==> config.mk <==
export PLATFORM = asap7
export DESIGN_NAME = addsub_acc
export DESIGN_NICKNAME = d
export VERILOG_FILES = /design/src/rtl/addsub_pkg.sv /design/src/rtl/pipe_stage.sv /design/src/rtl/addsub_acc.sv
export SDC_FILE = /design/constraint.sdc
export NUM_CORES = 1
export LEC_CHECK = 0
export ABC_AREA = 1
export BUFFER_PORTS_ARGS = -buffer_cell BUFx3_ASAP7_75t_R
export CAP_MARGIN = 30
export CELL_PAD_IN_SITES_DETAIL_PLACEMENT = 1
export CELL_PAD_IN_SITES_GLOBAL_PLACEMENT = 1
export CORE_MARGIN = 1
export CORE_UTILIZATION = 49
export CORNER = BC
export CTS_BUF_LIST = BUFx4_ASAP7_75t_R
export DETAILED_ROUTE_END_ITERATION = 6
export PLACE_DENSITY = 0.89
export SLEW_MARGIN = 40
export SYNTH_ARGS = -nofsm -noshare
export SYNTH_HDL_FRONTEND = slang
export SYNTH_SLANG_ARGS = --single-unit
==> constraint.sdc <==
# times in ps, capacitances in fF
create_clock -name clk -period 260 [get_ports clk]
set_input_delay 39 -clock clk [delete_from_list [all_inputs] [get_ports clk]]
set_output_delay 39 -clock clk [all_outputs]
set_load 0.5 [all_outputs]
==> src/rtl/addsub_pkg.sv <==
// Shared definitions for the add/sub/accumulate datapath.
//   mode_e     : operation select encoding carried on the 2-bit mode port
//   is_acc_op  : true for operations that write the internal accumulator
package addsub_pkg;

    localparam int unsigned ModeWidth = 2;

    typedef enum logic [ModeWidth-1:0] {
        ModeAdd  = 2'd0,
        ModeSub  = 2'd1,
        ModeAcc  = 2'd2,
        ModeLoad = 2'd3
    } mode_e;

    function automatic logic is_acc_op(input mode_e mode);
        return (mode == ModeAcc) || (mode == ModeLoad);
    endfunction

endpackage

==> src/rtl/pipe_stage.sv <==
// One valid/data holding register of a valid/ready pipeline.
//   clk, rst : clock, asynchronous active-high reset (clears valid and data)
//   load_i   : stage advances this cycle (captures valid_i, and data_i if valid)
//   valid_i  : upstream valid presented to this stage
//   data_i   : upstream payload
//   valid_o  : stage holds a valid item
//   data_o   : held payload, stable while load_i is low
module pipe_stage #(
    parameter int unsigned Width = 8
) (
    input  logic             clk,
    input  logic             rst,
    input  logic             load_i,
    input  logic             valid_i,
    input  logic [Width-1:0] data_i,
    output logic             valid_o,
    output logic [Width-1:0] data_o
);

    logic             valid_d, valid_q;
    logic [Width-1:0] data_d, data_q;

    always_comb begin
        valid_d = valid_q;
        data_d  = data_q;
        if (load_i) begin
            valid_d = valid_i;
            // Bubbles leave the payload untouched to avoid needless toggling.
            if (valid_i) begin
                data_d = data_i;
            end
        end
    end

    always_ff @(posedge clk or posedge rst) begin
        if (rst) begin
            valid_q <= 1'b0;
            data_q  <= '0;
        end else begin
            valid_q <= valid_d;
            data_q  <= data_d;
        end
    end

    assign valid_o = valid_q;
    assign data_o  = data_q;

endmodule

==> src/rtl/addsub_acc.sv <==
// Two-stage add / subtract / accumulate / load unit with valid/ready handshakes.
//   clk, rst            : clock, asynchronous active-high reset
//   in_valid, in_ready  : request handshake (in_ready combinational from out_ready)
//   mode                : 0 ADD, 1 SUB, 2 ACC, 3 LOAD
//   a_in, b_in          : unsigned operands (b_in unused by ACC/LOAD)
//   out_valid, out_ready: result handshake
//   sum_o               : WIDTH+1 bit result
//   ovf_o               : borrow (SUB) or carry (ACC) flag, qualified by out_valid
// S1 holds the request, arithmetic sits between S1 and S2, S2 holds the result.
module addsub_acc
    import addsub_pkg::*;
#(
    parameter int unsigned WIDTH = 8,
    parameter int unsigned SAT   = 0
) (
    input  logic             clk,
    input  logic             rst,
    input  logic             in_valid,
    output logic             in_ready,
    input  logic [1:0]       mode,
    input  logic [WIDTH-1:0] a_in,
    input  logic [WIDTH-1:0] b_in,
    output logic             out_valid,
    input  logic             out_ready,
    output logic [WIDTH:0]   sum_o,
    output logic             ovf_o
);

    localparam int unsigned S1Width = ModeWidth + 2 * WIDTH;
    localparam int unsigned S2Width = WIDTH + 2;

    logic               s1_valid;
    logic [S1Width-1:0] s1_data;
    logic [S2Width-1:0] s2_data;
    logic               s2_advance;

    mode_e              s1_mode;
    logic [WIDTH-1:0]   s1_a, s1_b;

    logic [WIDTH:0]     res_sum;
    logic               res_ovf;
    logic [WIDTH:0]     acc_next;
    logic [WIDTH+1:0]   acc_ext;
    logic [WIDTH:0]     acc_d, acc_q;

    assign s2_advance = !out_valid || out_ready;
    assign in_ready   = !s1_valid || s2_advance;

    pipe_stage #(
        .Width (S1Width)
    ) u_s1 (
        .clk     (clk),
        .rst     (rst),
        .load_i  (in_ready),
        .valid_i (in_valid),
        .data_i  ({mode, a_in, b_in}),
        .valid_o (s1_valid),
        .data_o  (s1_data)
    );

    assign s1_mode = mode_e'(s1_data[S1Width-1 -: ModeWidth]);
    assign s1_a    = s1_data[2*WIDTH-1 -: WIDTH];
    assign s1_b    = s1_data[WIDTH-1:0];

    // Extra top bit exposes the carry out of bit WIDTH.
    assign acc_ext = {1'b0, acc_q} + {2'b00, s1_a};

    always_comb begin
        res_sum  = '0;
        res_ovf  = 1'b0;
        acc_next = acc_q;
        unique case (s1_mode)
            ModeAdd: begin
                res_sum = {1'b0, s1_a} + {1'b0, s1_b};
            end
            ModeSub: begin
                res_sum = {1'b0, s1_a} - {1'b0, s1_b};
                res_ovf = s1_a < s1_b;
            end
            ModeAcc: begin
                res_ovf  = acc_ext[WIDTH+1];
                acc_next = ((SAT != 0) && acc_ext[WIDTH+1]) ? '1 : acc_ext[WIDTH:0];
                res_sum  = acc_next;
            end
            ModeLoad: begin
                acc_next = {1'b0, s1_a};
                res_sum  = acc_next;
            end
            default: ;
        endcase
    end

    // The accumulator commits in the same cycle its op enters S2, so the next
    // op in S1 already sees the updated value (no bubble between ACC ops).
    always_comb begin
        acc_d = acc_q;
        if (s1_valid && s2_advance && is_acc_op(s1_mode)) begin
            acc_d = acc_next;
        end
    end

    always_ff @(posedge clk or posedge rst) begin
        if (rst) begin
            acc_q <= '0;
        end else begin
            acc_q <= acc_d;
        end
    end

    pipe_stage #(
        .Width (S2Width)
    ) u_s2 (
        .clk     (clk),
        .rst     (rst),
        .load_i  (s2_advance),
        .valid_i (s1_valid),
        .data_i  ({res_ovf, res_sum}),
        .valid_o (out_valid),
        .data_o  (s2_data)
    );

    assign ovf_o = s2_data[S2Width-1];
    assign sum_o = s2_data[WIDTH:0];

endmodule

======== Word level (Yosys, flattened, before mapping) ========
Cells that the tools add are included.
storage, ports and cells
  flip-flop bits (word level) ............. 39
  bits of input ports ..................... 22
  output and inout bits ................... 12
  logic and storage cells ................. 27
cells by class
  add/sub/neg operators ................... 3
  order comparisons ....................... 1
  eq/ne operators ......................... 3
  muxes and demuxes ....................... 3
  reductions and logical operators ........ 12
operators with widths
  cell                                                              number
  9-bit case mux with 4 select lines                                1
  9-bit case mux with 2 select lines                                1
  9-bit by 8-bit adder with 10-bit output                           1
  8-bit by 8-bit adder with 9-bit output                            1
  8-bit by 8-bit subtractor with 9-bit output                       1
  8-bit < comparator                                                1
  2-bit AND reduction                                               3
  2-bit == test (second input constant)                             2
  1-bit logical OR                                                  3
  2-bit by 1-bit == test with 1-bit output (second input constant)  1
  1-bit logical AND                                                 2
  1-bit zero test                                                   2
  2-bit zero test                                                   1
  1-bit case mux with 2 select lines                                1
  2-bit nonzero test                                                1

======== Longest topological paths before layout ========
Gate-level depths: netlist (run 1).
  depth after elaboration ................. 5
  gate-level depth with buffers ........... 12
  gate-level depth less buffers ........... 11

======== Cells and area by module ========
Synthesis (run 1) repeated with hierarchy kept, for this count alone.
second synthesis, totals
  cell total of the unflattened synthesis .. 490
  area, all modules ....................... 61.717 µm²
modules (own cells, without submodules)
  module             instances  cells each  area each (µm²)  seq. area each (µm²)
  addsub_acc         1          296         32.047           3.412
  pipe_stage (u_s1)  1          122         18.400           7.203
  pipe_stage (u_s2)  1          72          11.270           4.170

======== Least setup slack after synthesis (run 1) ========
OpenSTA, ideal clock, no wires.
  path type ............................... register to register
  start point ............................. reg u_s1.data_q[9] (netlist: u_s1.data_o[9])
  end point ............................... reg acc_q[4]
  library setup time ...................... 15.5 ps
  arrival time ............................ 209.1 ps
  required time ........................... 244.5 ps
  setup slack ............................. 35.4 ps
  stages on the path, launching flop included .. 11
  buffers on the path ..................... 1
  period minus slack after synthesis ...... 224.6 ps
  path through ............................ DFFASRHQNx1 -> BUFx3 -> INVx1 -> FAx1 -> INVx1 -> NAND2x1 -> OA21x2 -> XOR2x2 -> NAND2x1 -> AO21x1 -> OAI21x1
between the ends
  longest elaborated chain between the ends .. 2
ends and longest elaborated chain
  what                                     line               RTL
  from (decl)                              pipe_stage.sv:21   logic [Width-1:0] data_d, data_q;
  from (signal assigned)                   pipe_stage.sv:41   data_q <= data_d;
  9-bit by 8-bit adder with 10-bit output  addsub_acc.sv:66   assign acc_ext = {1'b0, acc_q} + {2'b00, s1_a};
  9-bit case mux with 2 select lines       addsub_acc.sv:72   unique case (s1_mode)
  to (signal assigned)                     addsub_acc.sv:104  acc_q <= '0;
  to (signal assigned)                     addsub_acc.sv:106  acc_q <= acc_d;
  to (decl)                                addsub_acc.sv:44   logic [WIDTH:0] acc_d, acc_q;
No other way between the ends.
A chain may end at the register's enable or synchronous reset.

======== Worst setup path in the final report (run 1) ========
  start point ............................. reg u_s1.data_q[8] (netlist: u_s1.data_o[8])
  end point ............................... reg u_s2.data_q[4] (netlist: u_s2.data_o[4])
between the ends
  longest elaborated chain between the ends .. 2
  elaborated cells between the ends (all ways) .. 4
  classes of those cells .................. add/sub: 3; mux: 1
ends and longest elaborated chain
  what                                                             line
  9-bit by 8-bit adder with 10-bit output (tied with other cells)  addsub_acc.sv:66
  9-bit case mux with 4 select lines *                             addsub_acc.sv:72
  to (signal assigned)                                             pipe_stage.sv:41
  to (decl)                                                        pipe_stage.sv:21
Every way passes the cells marked *; elsewhere a longest branch is shown, timed or not.

==> flow_metrics.py, run 1 <==
metrics = {
    "status": {
        "status": "complete, no violations",
    },
    "timing": {
        "period_needed_ps": 240.3,
        "hold_viol": 0,
        "max_freq_mhz": 4162,
        "fin_setup_tns_ps": 0,
        "maxSlewHeadroom_pct": 63.38,
        "finalSetupViolations": 0,
        "finClkSkew_ps": 2.900,
        "slew_violations": 0,
        "grt_setup_unrepaired": "false",
        "max_slew.worst_pin.slew_ps": 117.2,
        "period_share_pct": 92.41,
    },
    "clock_tree": {
        "htreeDepth": 2,
        "clock_path_buffers": 2,
        "post_cts.repair.setup_buffers": 0,
        "cts_tree": "done",
        "clk_latency_ps": 44,
        "clock_sinks": 39,
        "numCtsBuffers": 5,
        "clockRootBuffer": "BUFx4",
        "clkSlewWorstSetupHoldPaths_ps": 19,
    },
    "global_route": {
        "grt_max_degree": 40,
        "use_m4_pct": 2.200,
        "grt_util_m3_pct": 19.36,
        "busiest_layer": "M3",
        "grt_pass1_vias": 3457,
        "m2_usage_pct": 18.80,
        "grt_pass1_wl_microns": 1652,
        "overflow": 0,
        "grt_usage_pct": 8.723,
    },
    "finish": {
        "n_fill_cell": 777,
        "fin_util_pct": 55.81,
        "nNetsFinal": 491,
        "diodes": 0,
        "syn_to_final_growth_pct": 12.70,
        "drive_gt1_share_pct": 24.41,
    },
    "drt": {
        "m4_length_microns": 64,
        "ant_nets": 0,
        "first_pass_iters": 3,
        "drc": 0,
        "m2_length_microns": 378,
        "vias": 3442,
        "wl_m3_microns": 530,
        "wirelength_microns": 989,
        "viasPerCell": 6.362,
        "drt_iter0_drc": 64,
        "wl_per_cell_microns": 1.828,
    },
    "power": {
        "pwr-share-seq_pct": 28.1,
        "internal_power_uw": 719.0,
        "switching_share_pct": 46.64,
        "peakVddDrop_mv": 6.047,
        "clkPwrFrac_pct": 10.2,
        "powerDensity_nw_per_um2": 24060,
        "comb_power_share_pct": 61.7,
        "p_sw_uw": 628.4,
        "p_leak_nw": 29.42,
    },
    "critical_path": {
        "end_kind": "flop",
        "worst_r2r_path_depth": 10,
        "critical_path_peak_fanout": 6,
        "cp-startpoint": "u_s1.data_o[8]",
        "cp.arrival_ps": 272,
        "crit_type": "reg -> reg",
        "r2r_end": "u_s2.data_o[4]",
        "r2r_setup_slack_ps": 20,
        "startpoint_type": "flop",
        "rr_startpoint": "u_s1.data_o[8]",
        "critical_path_required_ps": 292,
    },
    "floorplanning": {
        "die_w_microns": 12.07,
        "num_rows": 37,
        "die_area_sq_um": 145.7,
        "ios": 34,
        "core_sq_um": 100.3,
        "die_h_microns": 12.07,
        "initial_utilization_pct": 49.52,
    },
    "place": {
        "hpwl_microns": 832.4,
        "portBuffers": 33,
        "gp_congestion": 0.5284,
    },
    "min_path": {
        "hold_depth": 2,
        "hold_path.class": "in -> reg",
        "min_from": "b_in[4]",
        "holdPathEnd": "u_s1.data_o[4]",
    },
    "synth": {
        "synth_seq_cells": 39,
        "netlist_instances": 396,
        "synthTopCellsByCount": "59 x INVx1, 43 x NOR2x1, 39 x DFFASRHQNx1, 38 x NAND2x1, 34 x AOI21x1",
        "synth_area_sq_um": 49.69,
        "synth_area_leader_cell": "DFFASRHQNx1",
        "synthArstFlopShare_pct": 100.0,
        "synth_area_leaders": "DFFASRHQNx1 30%, AOI21x1 8.0%, NOR2x1 7.6%",
        "avgSynthCellArea_sq_um": 0.1255,
        "synth_top_area_share_pct": 29.75,
        "synthMostInstantiatedCell": "INVx1",
        "synthDistinctLibCells": 38,
        "ys.flop_type": "DFFASRHQNx1",
        "ys_seq_area_share_pct": 29.75,
        "yosysWarnings": 1,
    },
    "flow_run": {
        "maxCapViolCount": 0,
    },
}
## kinds of logic (layout without fill, tap and decap cells)
group / after synthesis / after routing / share of synthesized area, %
XOR/XNOR: 24 / 24 / 7.864
AND/OR/NAND/NOR: 120 / 120 / 22.86
AO/OA/AOI/OAI: 119 / 119 / 26.58
other: 1 / 39 / 0.08803
flip-flops: 39 / 39 / 29.75
buffers and inverters: 83 / 116 / 9.771
adder cells (fa/ha/maj): 10 / 10 / 3.081
## state kept, by name, indices dropped and copies added, names as in the netlist
register      flops
acc_q             9
u_s2.data_o      10
u_s1.valid_o      1
u_s2.valid_o      1
u_s1.data_o      18
## per-layer routing
| metal | share of wire, % | vias to the layer above |
|---|---|---|
| M1 | - | 1360 |
| M2 | 38 | 1932 |
| M3 | 54 | 136 |
| M4 | 6.5 | 14 |
| M5 | 1.5 | 0 |
| M6 | 0 | 0 |
| M7 | 0 | - |
## worst max-delay path: stages (launching register included)
cell and delay [ps]:
DFFASRHQNx1 66, INVx2 16, NOR2x1 15, INVx2 12
FAx1 23, MAJx2 28, OAI21x1 14, OA21x2 20
OA21x2 16, NOR2x1 9, AOI21x1 9
## through the flow
stage                     worst slack, ps  power, mW  std cells  hold WS (ps)  instance area, sq um
after floorplan                     35.38      1.114        434         34.66                 51.35
after global placement              26.36      1.201        532         39.07                 55.19
after detailed placement            21.82      1.217        532         39.57                 55.19
after CTS                           19.93      1.353        541         6.484                 56.00
after global routing                11.61      1.401        541         5.415                 56.00
final                               19.73      1.347        541         7.134                 56.00
## cells in the final DEF, fill, tap and decap left out, types with 2 or more instances in the layout
cell | netlist | routed
XNOR2x2 | 5 | 5
NAND2x1 | 38 | 38
AO21x1 | 32 | 32
OAI21x1 | 26 | 26
NOR2x2 | 4 | 4
AOI21x1 | 34 | 34
NOR2x1 | 43 | 43
DFFASRHQNx1 | 39 | 39
AOI22x1 | 5 | 5
INVx3 | 1 | 3
OAI22x1 | 4 | 4
TIEHIx1 | 1 | 39
AND3x1 | 18 | 18
INVx4 | 1 | 2
BUFx4 | 0 | 5
AOI211x1 | 2 | 2
MAJx2 | 7 | 7
NAND3x1 | 4 | 4
XOR2x2 | 15 | 15
AND2x4 | 2 | 2
OA21x2 | 11 | 11
INVx2 | 8 | 8
XOR2x1 | 3 | 3
INVx1 | 59 | 59
BUFx3 | 1 | 38
NAND2x2 | 2 | 2
FAx1 | 3 | 3
AND2x2 | 7 | 7
## worst max path at each step
| stage | to | slack, ps | cells past startpoint |
|---|---|---|---|
| 2_1_floorplan | acc_q[4] | 35 | 10 |
| 3_3_place_gp | u_s2.data_o[4] | 26 | 10 |
| 3_5_place_dp | u_s2.data_o[4] | 22 | 10 |
| 4_1_cts | u_s2.data_o[4] | 20 | 10 |
| 5_1_grt | u_s2.data_o[4] | 12 | 10 |
| 6_report | u_s2.data_o[4] | 20 | 10 |
## cell type report
cell class,instances,area [sq um],area share (%)
Clock inverter,3,0.2333,0.4166
Tap cell,74,2.158,3.853
Inverter,69,3.208,5.728
Timing Repair Buffer,39,3.397,6.066
Sequential cell,39,14.78,26.40
Clock buffer,5,0.5103,0.9112
Tie cell,39,1.706,3.046
Multi-Input combinational cell,273,30.01,53.58
## power by group through the flow
stage               combinational, mW  clock, mW  sequential [mW]
floorplan                       0.755          0            0.359
global placement                0.819          0            0.382
detailed placement              0.832          0            0.385
CTS                             0.835      0.139            0.379
global route                    0.872      0.145            0.384
finish                          0.831      0.137            0.379
## timing repair
item | CTS | global route
endpoints found under the setup margin | 0 | 0
hold buffers | 1 | 0
hold endpoints to repair | 1 | 0
resized for setup | 0 | 0
Note: power is estimated with default switching activity, not from simulation.
==> inputs of run 2 (changes only) <==
Settings changed: ABC_AREA 1 to not set, CAP_MARGIN 30 to not set, CORE_UTILIZATION 49 to 50.
==> flow_metrics.py, run 2 <==
metrics = {
    "status": {
        "status": "complete, no violations",
    },
    "place": {
        "gp_congestion": 0.5612,
        "hpwl_microns": 862.7,
        "placed_cell_area_sq_um": 57.74,
        "portBuffers": 33,
    },
    "clock_tree": {
        "clk_latency_ps": 43,
        "clockRootBuffer": "BUFx4",
        "cts_tree": "done",
        "clock_path_buffers": 2,
        "cts.repair.resized": 0,
        "clkSlewWorstSetupHoldPaths_ps": 18,
        "post_cts.repair.setup_buffers": 0,
        "numCtsBuffers": 5,
        "ctsHoldBuffers": 0,
        "htreeDepth": 2,
        "clock_sinks": 39,
    },
    "power": {
        "p_leak_nw": 31.60,
        "comb_power_share_pct": 62.1,
        "powerDensity_nw_per_um2": 24120,
        "switching_share_pct": 41.39,
        "pwr-share-seq_pct": 28.4,
        "clkPwrFrac_pct": 9.5,
        "p_sw_uw": 583.6,
        "internal_power_uw": 826.3,
        "peakVddDrop_mv": 6.491,
    },
    "critical_path": {
        "startpoint_type": "flop",
        "crit_type": "reg -> reg",
        "r2r_setup_slack_ps": 10,
        "worst_r2r_path_depth": 8,
        "end_kind": "flop",
        "rr_startpoint": "acc_q[1]",
        "r2r_end": "u_s2.data_o[8]",
        "critical_path_peak_fanout": 4,
        "critical_path_required_ps": 291,
        "cp.arrival_ps": 280,
    },
    "synth": {
        "ys_seq_area_share_pct": 28.17,
        "avgSynthCellArea_sq_um": 0.1312,
        "synthArstFlopShare_pct": 100.0,
        "synthDistinctLibCells": 42,
        "synth_area_sq_um": 52.47,
        "synthTopCellsByCount": "42 x INVx1, 39 x AO21x1, 39 x DFFASRHQNx1, 32 x NAND2x1, 30 x OA21x2",
        "synth_area_leaders": "DFFASRHQNx1 28%, AO21x1 6.5%, OA21x2 5.8%",
        "synth_seq_cells": 39,
        "synthMostInstantiatedCell": "INVx1",
        "netlist_instances": 400,
        "yosysWarnings": 1,
        "synth_top_area_share_pct": 28.17,
        "ys.flop_type": "DFFASRHQNx1",
        "synth_area_leader_cell": "DFFASRHQNx1",
    },
    "drt": {
        "drt_iter0_drc": 107,
        "ant_nets": 0,
        "first_pass_iters": 4,
        "wl_per_cell_microns": 2.037,
        "viasPerCell": 7.167,
        "wl_m3_microns": 582,
        "drc": 0,
        "wirelength_microns": 1096,
        "m2_length_microns": 388,
        "m4_length_microns": 105,
        "vias": 3856,
    },
    "timing": {
        "slew_violations": 0,
        "hold_viol": 0,
        "max_slew.worst_pin.slew_ps": 100.6,
        "period_needed_ps": 249.5,
        "maxSlewHeadroom_pct": 68.56,
        "finalSetupViolations": 0,
        "hold_ws_ps": 7.250,
        "grt_setup_unrepaired": "false",
        "fin_setup_tns_ps": 0,
        "period_share_pct": 95.96,
        "max_freq_mhz": 4008,
        "finClkSkew_ps": 2.666,
    },
    "global_route": {
        "grt_pass1_wl_microns": 1786,
        "grt_max_degree": 40,
        "grt_usage_pct": 9.294,
        "grt_pass1_vias": 3744,
        "overflow": 0,
    },
    "flow_run": {
        "maxCapViolCount": 0,
    },
    "finish": {
        "final_common_cell": "BUFx3",
        "nNetsFinal": 488,
        "final_cell_mix": "50 x BUFx3, 41 x INVx1, 39 x AO21x1, 39 x DFFASRHQNx1, 39 x TIEHIx1",
        "drive_gt1_share_pct": 38.79,
        "multi_input_area_sq_um": 32.81,
        "finalInstanceArea_sq_um": 58.47,
        "seq_area_sq_um": 14.78,
        "n_fill_cell": 767,
        "diodes": 0,
        "syn_to_final_growth_pct": 11.42,
        "largest_reg_flops": 18,
    },
    "min_path": {
        "hold_depth": 2,
        "min_from": "a_in[3]",
        "holdPathEnd": "u_s1.data_o[11]",
        "hold_path.class": "in -> reg",
    },
    "floorplanning": {
        "die_area_sq_um": 149.9,
        "die_w_microns": 12.24,
        "ios": 34,
        "die_h_microns": 12.24,
        "initial_utilization_pct": 51.47,
        "num_rows": 37,
        "core_sq_um": 102.0,
    },
}
[run 2: final cells by class]
type	count	area share, %
tie	39	2.918
clock inverter	2	0.1995
inverter	43	3.267
sequential	39	25.29
multi-input combinational	285	56.11
tap	74	3.691
clock buffer	6	1.047
timing repair buffer	50	7.481
[run 2: worst max-delay path by stage]
stage                               from             end  slack (ps)  depth (start not counted)
after floorplan           u_s1.data_o[9]  u_s2.data_o[8]           7                         10
after global placement          acc_q[1]  u_s2.data_o[8]          17                          8
after detailed placement        acc_q[1]  u_s2.data_o[8]          13                          8
after CTS                       acc_q[1]  u_s2.data_o[8]           9                          8
after global routing            acc_q[1]  u_s2.data_o[8]           1                          8
final                           acc_q[1]  u_s2.data_o[8]          10                          8
[run 2: power groups by stage]
stage / Sequential [mW] / Clock (mW) / Combinational (mW)
3_5_place_dp: 0.407 / 0 / 0.873
4_1_cts: 0.400 / 0.136 / 0.875
3_3_place_gp: 0.404 / 0 / 0.857
5_1_grt: 0.407 / 0.144 / 0.913
2_1_floorplan: 0.363 / 0 / 0.805
6_report: 0.400 / 0.134 / 0.876
[run 2: kinds of logic (layout without fill, tap and decap cells)]
logic type | after synthesis | count (layout) | share of synthesized area [%]
DFF | 39 | 39 | 28.17
AOI/OAI and AO/OA | 141 | 141 | 33.26
and+or+nand+nor | 108 | 108 | 18.67
buffers and inverters | 75 | 101 | 9.225
xor gates and xnor gates | 21 | 21 | 6.418
other | 1 | 39 | 0.08336
adders and majority gates | 15 | 15 | 4.168
[run 2: stage by stage]
step | cells | util, % | total power, mW | worst slack (ps)
6_report | 538 | 57.34 | 1.410 | 10.49
4_1_cts | 538 | 57.34 | 1.411 | 8.916
2_1_floorplan | 438 | - | 1.168 | 6.756
5_1_grt | 538 | 57.34 | 1.464 | 1.499
3_3_place_gp | 530 | 56.63 | 1.261 | 16.87
3_5_place_dp | 530 | 56.63 | 1.279 | 13.25
[run 2: layer usage]
metal	part of all wire (%)	vias up	track usage, %
M3	53	226	20.42
M2	35	2132	20.25
M4	9.6	17	2.406
M1	-	1481	-
M7	0	-	0
M6	0	0	0
M5	1.8	0	1.797
[run 2: critical path: stages (launching register included)]
cell and delay [ps]:
DFFASRHQNx1 50, INVx1 17, FAx1 33, AOI22x1 19
AO221x1 31, AO222x2 32, NAND2x1 15, AND4x1 23
AO221x2 16
==> inputs of run 3 (changes only) <==
Settings changed: PLACE_DENSITY 0.89 to not set, PLACE_DENSITY_LB_ADDON set to 0.1.
==> flow_metrics.py, run 3 (synthesized netlist as in run 2, its figures left out) <==
metrics = {
    "finish": {
        "n_fill_cell": 754,
        "final_common_cell": "BUFx3",
        "seq_area_sq_um": 14.78,
        "largest_reg_flops": 18,
        "multi_input_area_sq_um": 32.81,
        "nNetsFinal": 490,
        "finalInstanceArea_sq_um": 58.68,
        "syn_to_final_growth_pct": 11.84,
        "final_cell_mix": "52 x BUFx3, 41 x INVx1, 39 x AO21x1, 39 x DFFASRHQNx1, 39 x TIEHIx1",
        "drive_gt1_share_pct": 39.06,
        "fin_cells": 540,
        "diodes": 0,
    },
    "critical_path": {
        "cp.arrival_ps": 278,
        "critical_path_peak_fanout": 4,
        "startpoint_type": "flop",
        "slowest_delay_ps": 50,
        "cp-startpoint": "acc_q[1]",
        "path_delay_family": "compound AO/OA/AOI/OAI gates",
        "cpMaxStageDelayCell": "DFFASRHQNx1",
        "crit_chain": "INVx1 -> FAx1 -> AOI22x1 -> AO221x1 -> AO222x2 -> NAND2x1 -> AND4x1 -> AO221x2",
        "end_kind": "flop",
        "worst-path-buf-inv": 1,
        "crit_type": "reg -> reg",
        "rr_startpoint": "acc_q[1]",
        "critical_path_required_ps": 290,
    },
    "place": {
        "place_ws_ps": 12.26,
        "portBuffers": 33,
        "hpwl_microns": 866.9,
        "gp_congestion": 0.5173,
        "place_inst": 532,
        "placed_cell_area_sq_um": 57.91,
    },
    "floorplanning": {
        "ios": 34,
        "die_h_microns": 12.24,
        "die_area_sq_um": 149.9,
        "die_w_microns": 12.24,
        "core_sq_um": 102.0,
        "num_rows": 37,
        "initial_utilization_pct": 51.47,
    },
    "timing": {
        "grt_setup_unrepaired": "false",
        "timing.final.ws_setup_ps": 11.31,
        "max_freq_mhz": 4021,
        "max_slew.worst_pin.slew_ps": 103.2,
        "fin_setup_tns_ps": 0,
        "hold_viol": 0,
        "finClkSkew_ps": 2.763,
        "hold_ws_ps": 7.568,
        "maxSlewHeadroom_pct": 67.75,
        "period_needed_ps": 248.7,
        "slew_violations": 0,
        "finalSetupViolations": 0,
        "period_share_pct": 95.65,
    },
    "drt": {
        "m2_length_microns": 473,
        "m4_length_microns": 75,
        "first_pass_iters": 2,
        "wl_m3_microns": 567,
        "drc": 0,
        "vias": 3872,
        "wirelength_microns": 1135,
        "ant_nets": 0,
        "viasPerCell": 7.170,
        "drt_iter0_drc": 78,
        "wl_per_cell_microns": 2.102,
    },
    "power": {
        "peakVddDrop_mv": 7.120,
        "p_leak_nw": 31.78,
        "powerDensity_nw_per_um2": 24180,
    },
    "clock_tree": {
        "ctsHoldBuffers": 0,
        "clkSlewWorstSetupHoldPaths_ps": 18,
        "htreeDepth": 2,
        "clockRootBuffer": "BUFx4",
        "clock_sinks": 39,
        "post_cts.repair.setup_buffers": 0,
        "clk_latency_ps": 42,
        "numCtsBuffers": 5,
        "cts.repair.resized": 0,
        "cts_tree": "done",
        "clock_path_buffers": 2,
    },
    "min_path": {
        "hold_path.class": "in -> reg",
        "min_from": "b_in[1]",
    },
    "status": {
        "status": "complete, no violations",
    },
    "global_route": {
        "grt_usage_pct": 9.475,
        "grt_pass1_vias": 3716,
        "grt_pass1_wl_microns": 1835,
        "overflow": 0,
        "grt_max_degree": 40,
    },
    "flow_run": {
        "maxCapViolCount": 0,
    },
}
run 3: cell types whose count changed in the layout (fill, tap and decap cells not counted), sizes merged:
cell	delta
INV	-1
BUF	+3
run 3: final timing paths:
| path | cells after the start | endpoint | slack, ps |
|---|---|---|---|
| worst max-delay path | 8 | u_s2.data_o[8] | 11 |
| worst min-delay path | 2 | u_s1.data_o[1] | 8 |
| worst max register to register | 8 | u_s2.data_o[8] | 11 |
| worst min register to register | 1 | u_s2.data_o[5] | 39 |
| max in group asynchronous | 3 | acc_q[8] | 213 |
| min in group asynchronous | 3 | u_s1.data_o[10] | 20 |
run 3: layout make-up:
cell class	instances	area share (%)
clock buffers	7	1.217
clock inverters	1	0.09938
inverters	43	3.255
multi-input cells	285	55.90
flip-flops and latches	39	25.19
well taps	74	3.677
tie cells	39	2.907
repair buffers	52	7.752
run 3: power breakdown:
group          internal, mW  switching (mW)  total (mW)
clock network        0.0655          0.0759       0.141
registers             0.307          0.0925       0.400
logic                 0.464           0.415       0.878
run 3: per-stage QoR:
stage | power (mW) | util, %
2_1_floorplan | 1.168 | -
3_3_place_gp | 1.267 | 56.80
3_5_place_dp | 1.282 | 56.80
4_1_cts | 1.422 | 57.56
5_1_grt | 1.475 | 57.56
6_report | 1.419 | 57.56
run 3: per-layer routing:
layer,share of wire [%],vias to the layer above,global-route usage (%)
M6,0,0,0
M1,-,1485,-
M5,1.7,0,1.852
M7,0,-,0
M2,42,2248,22.07
M3,50,123,19.70
M4,6.6,16,2.326
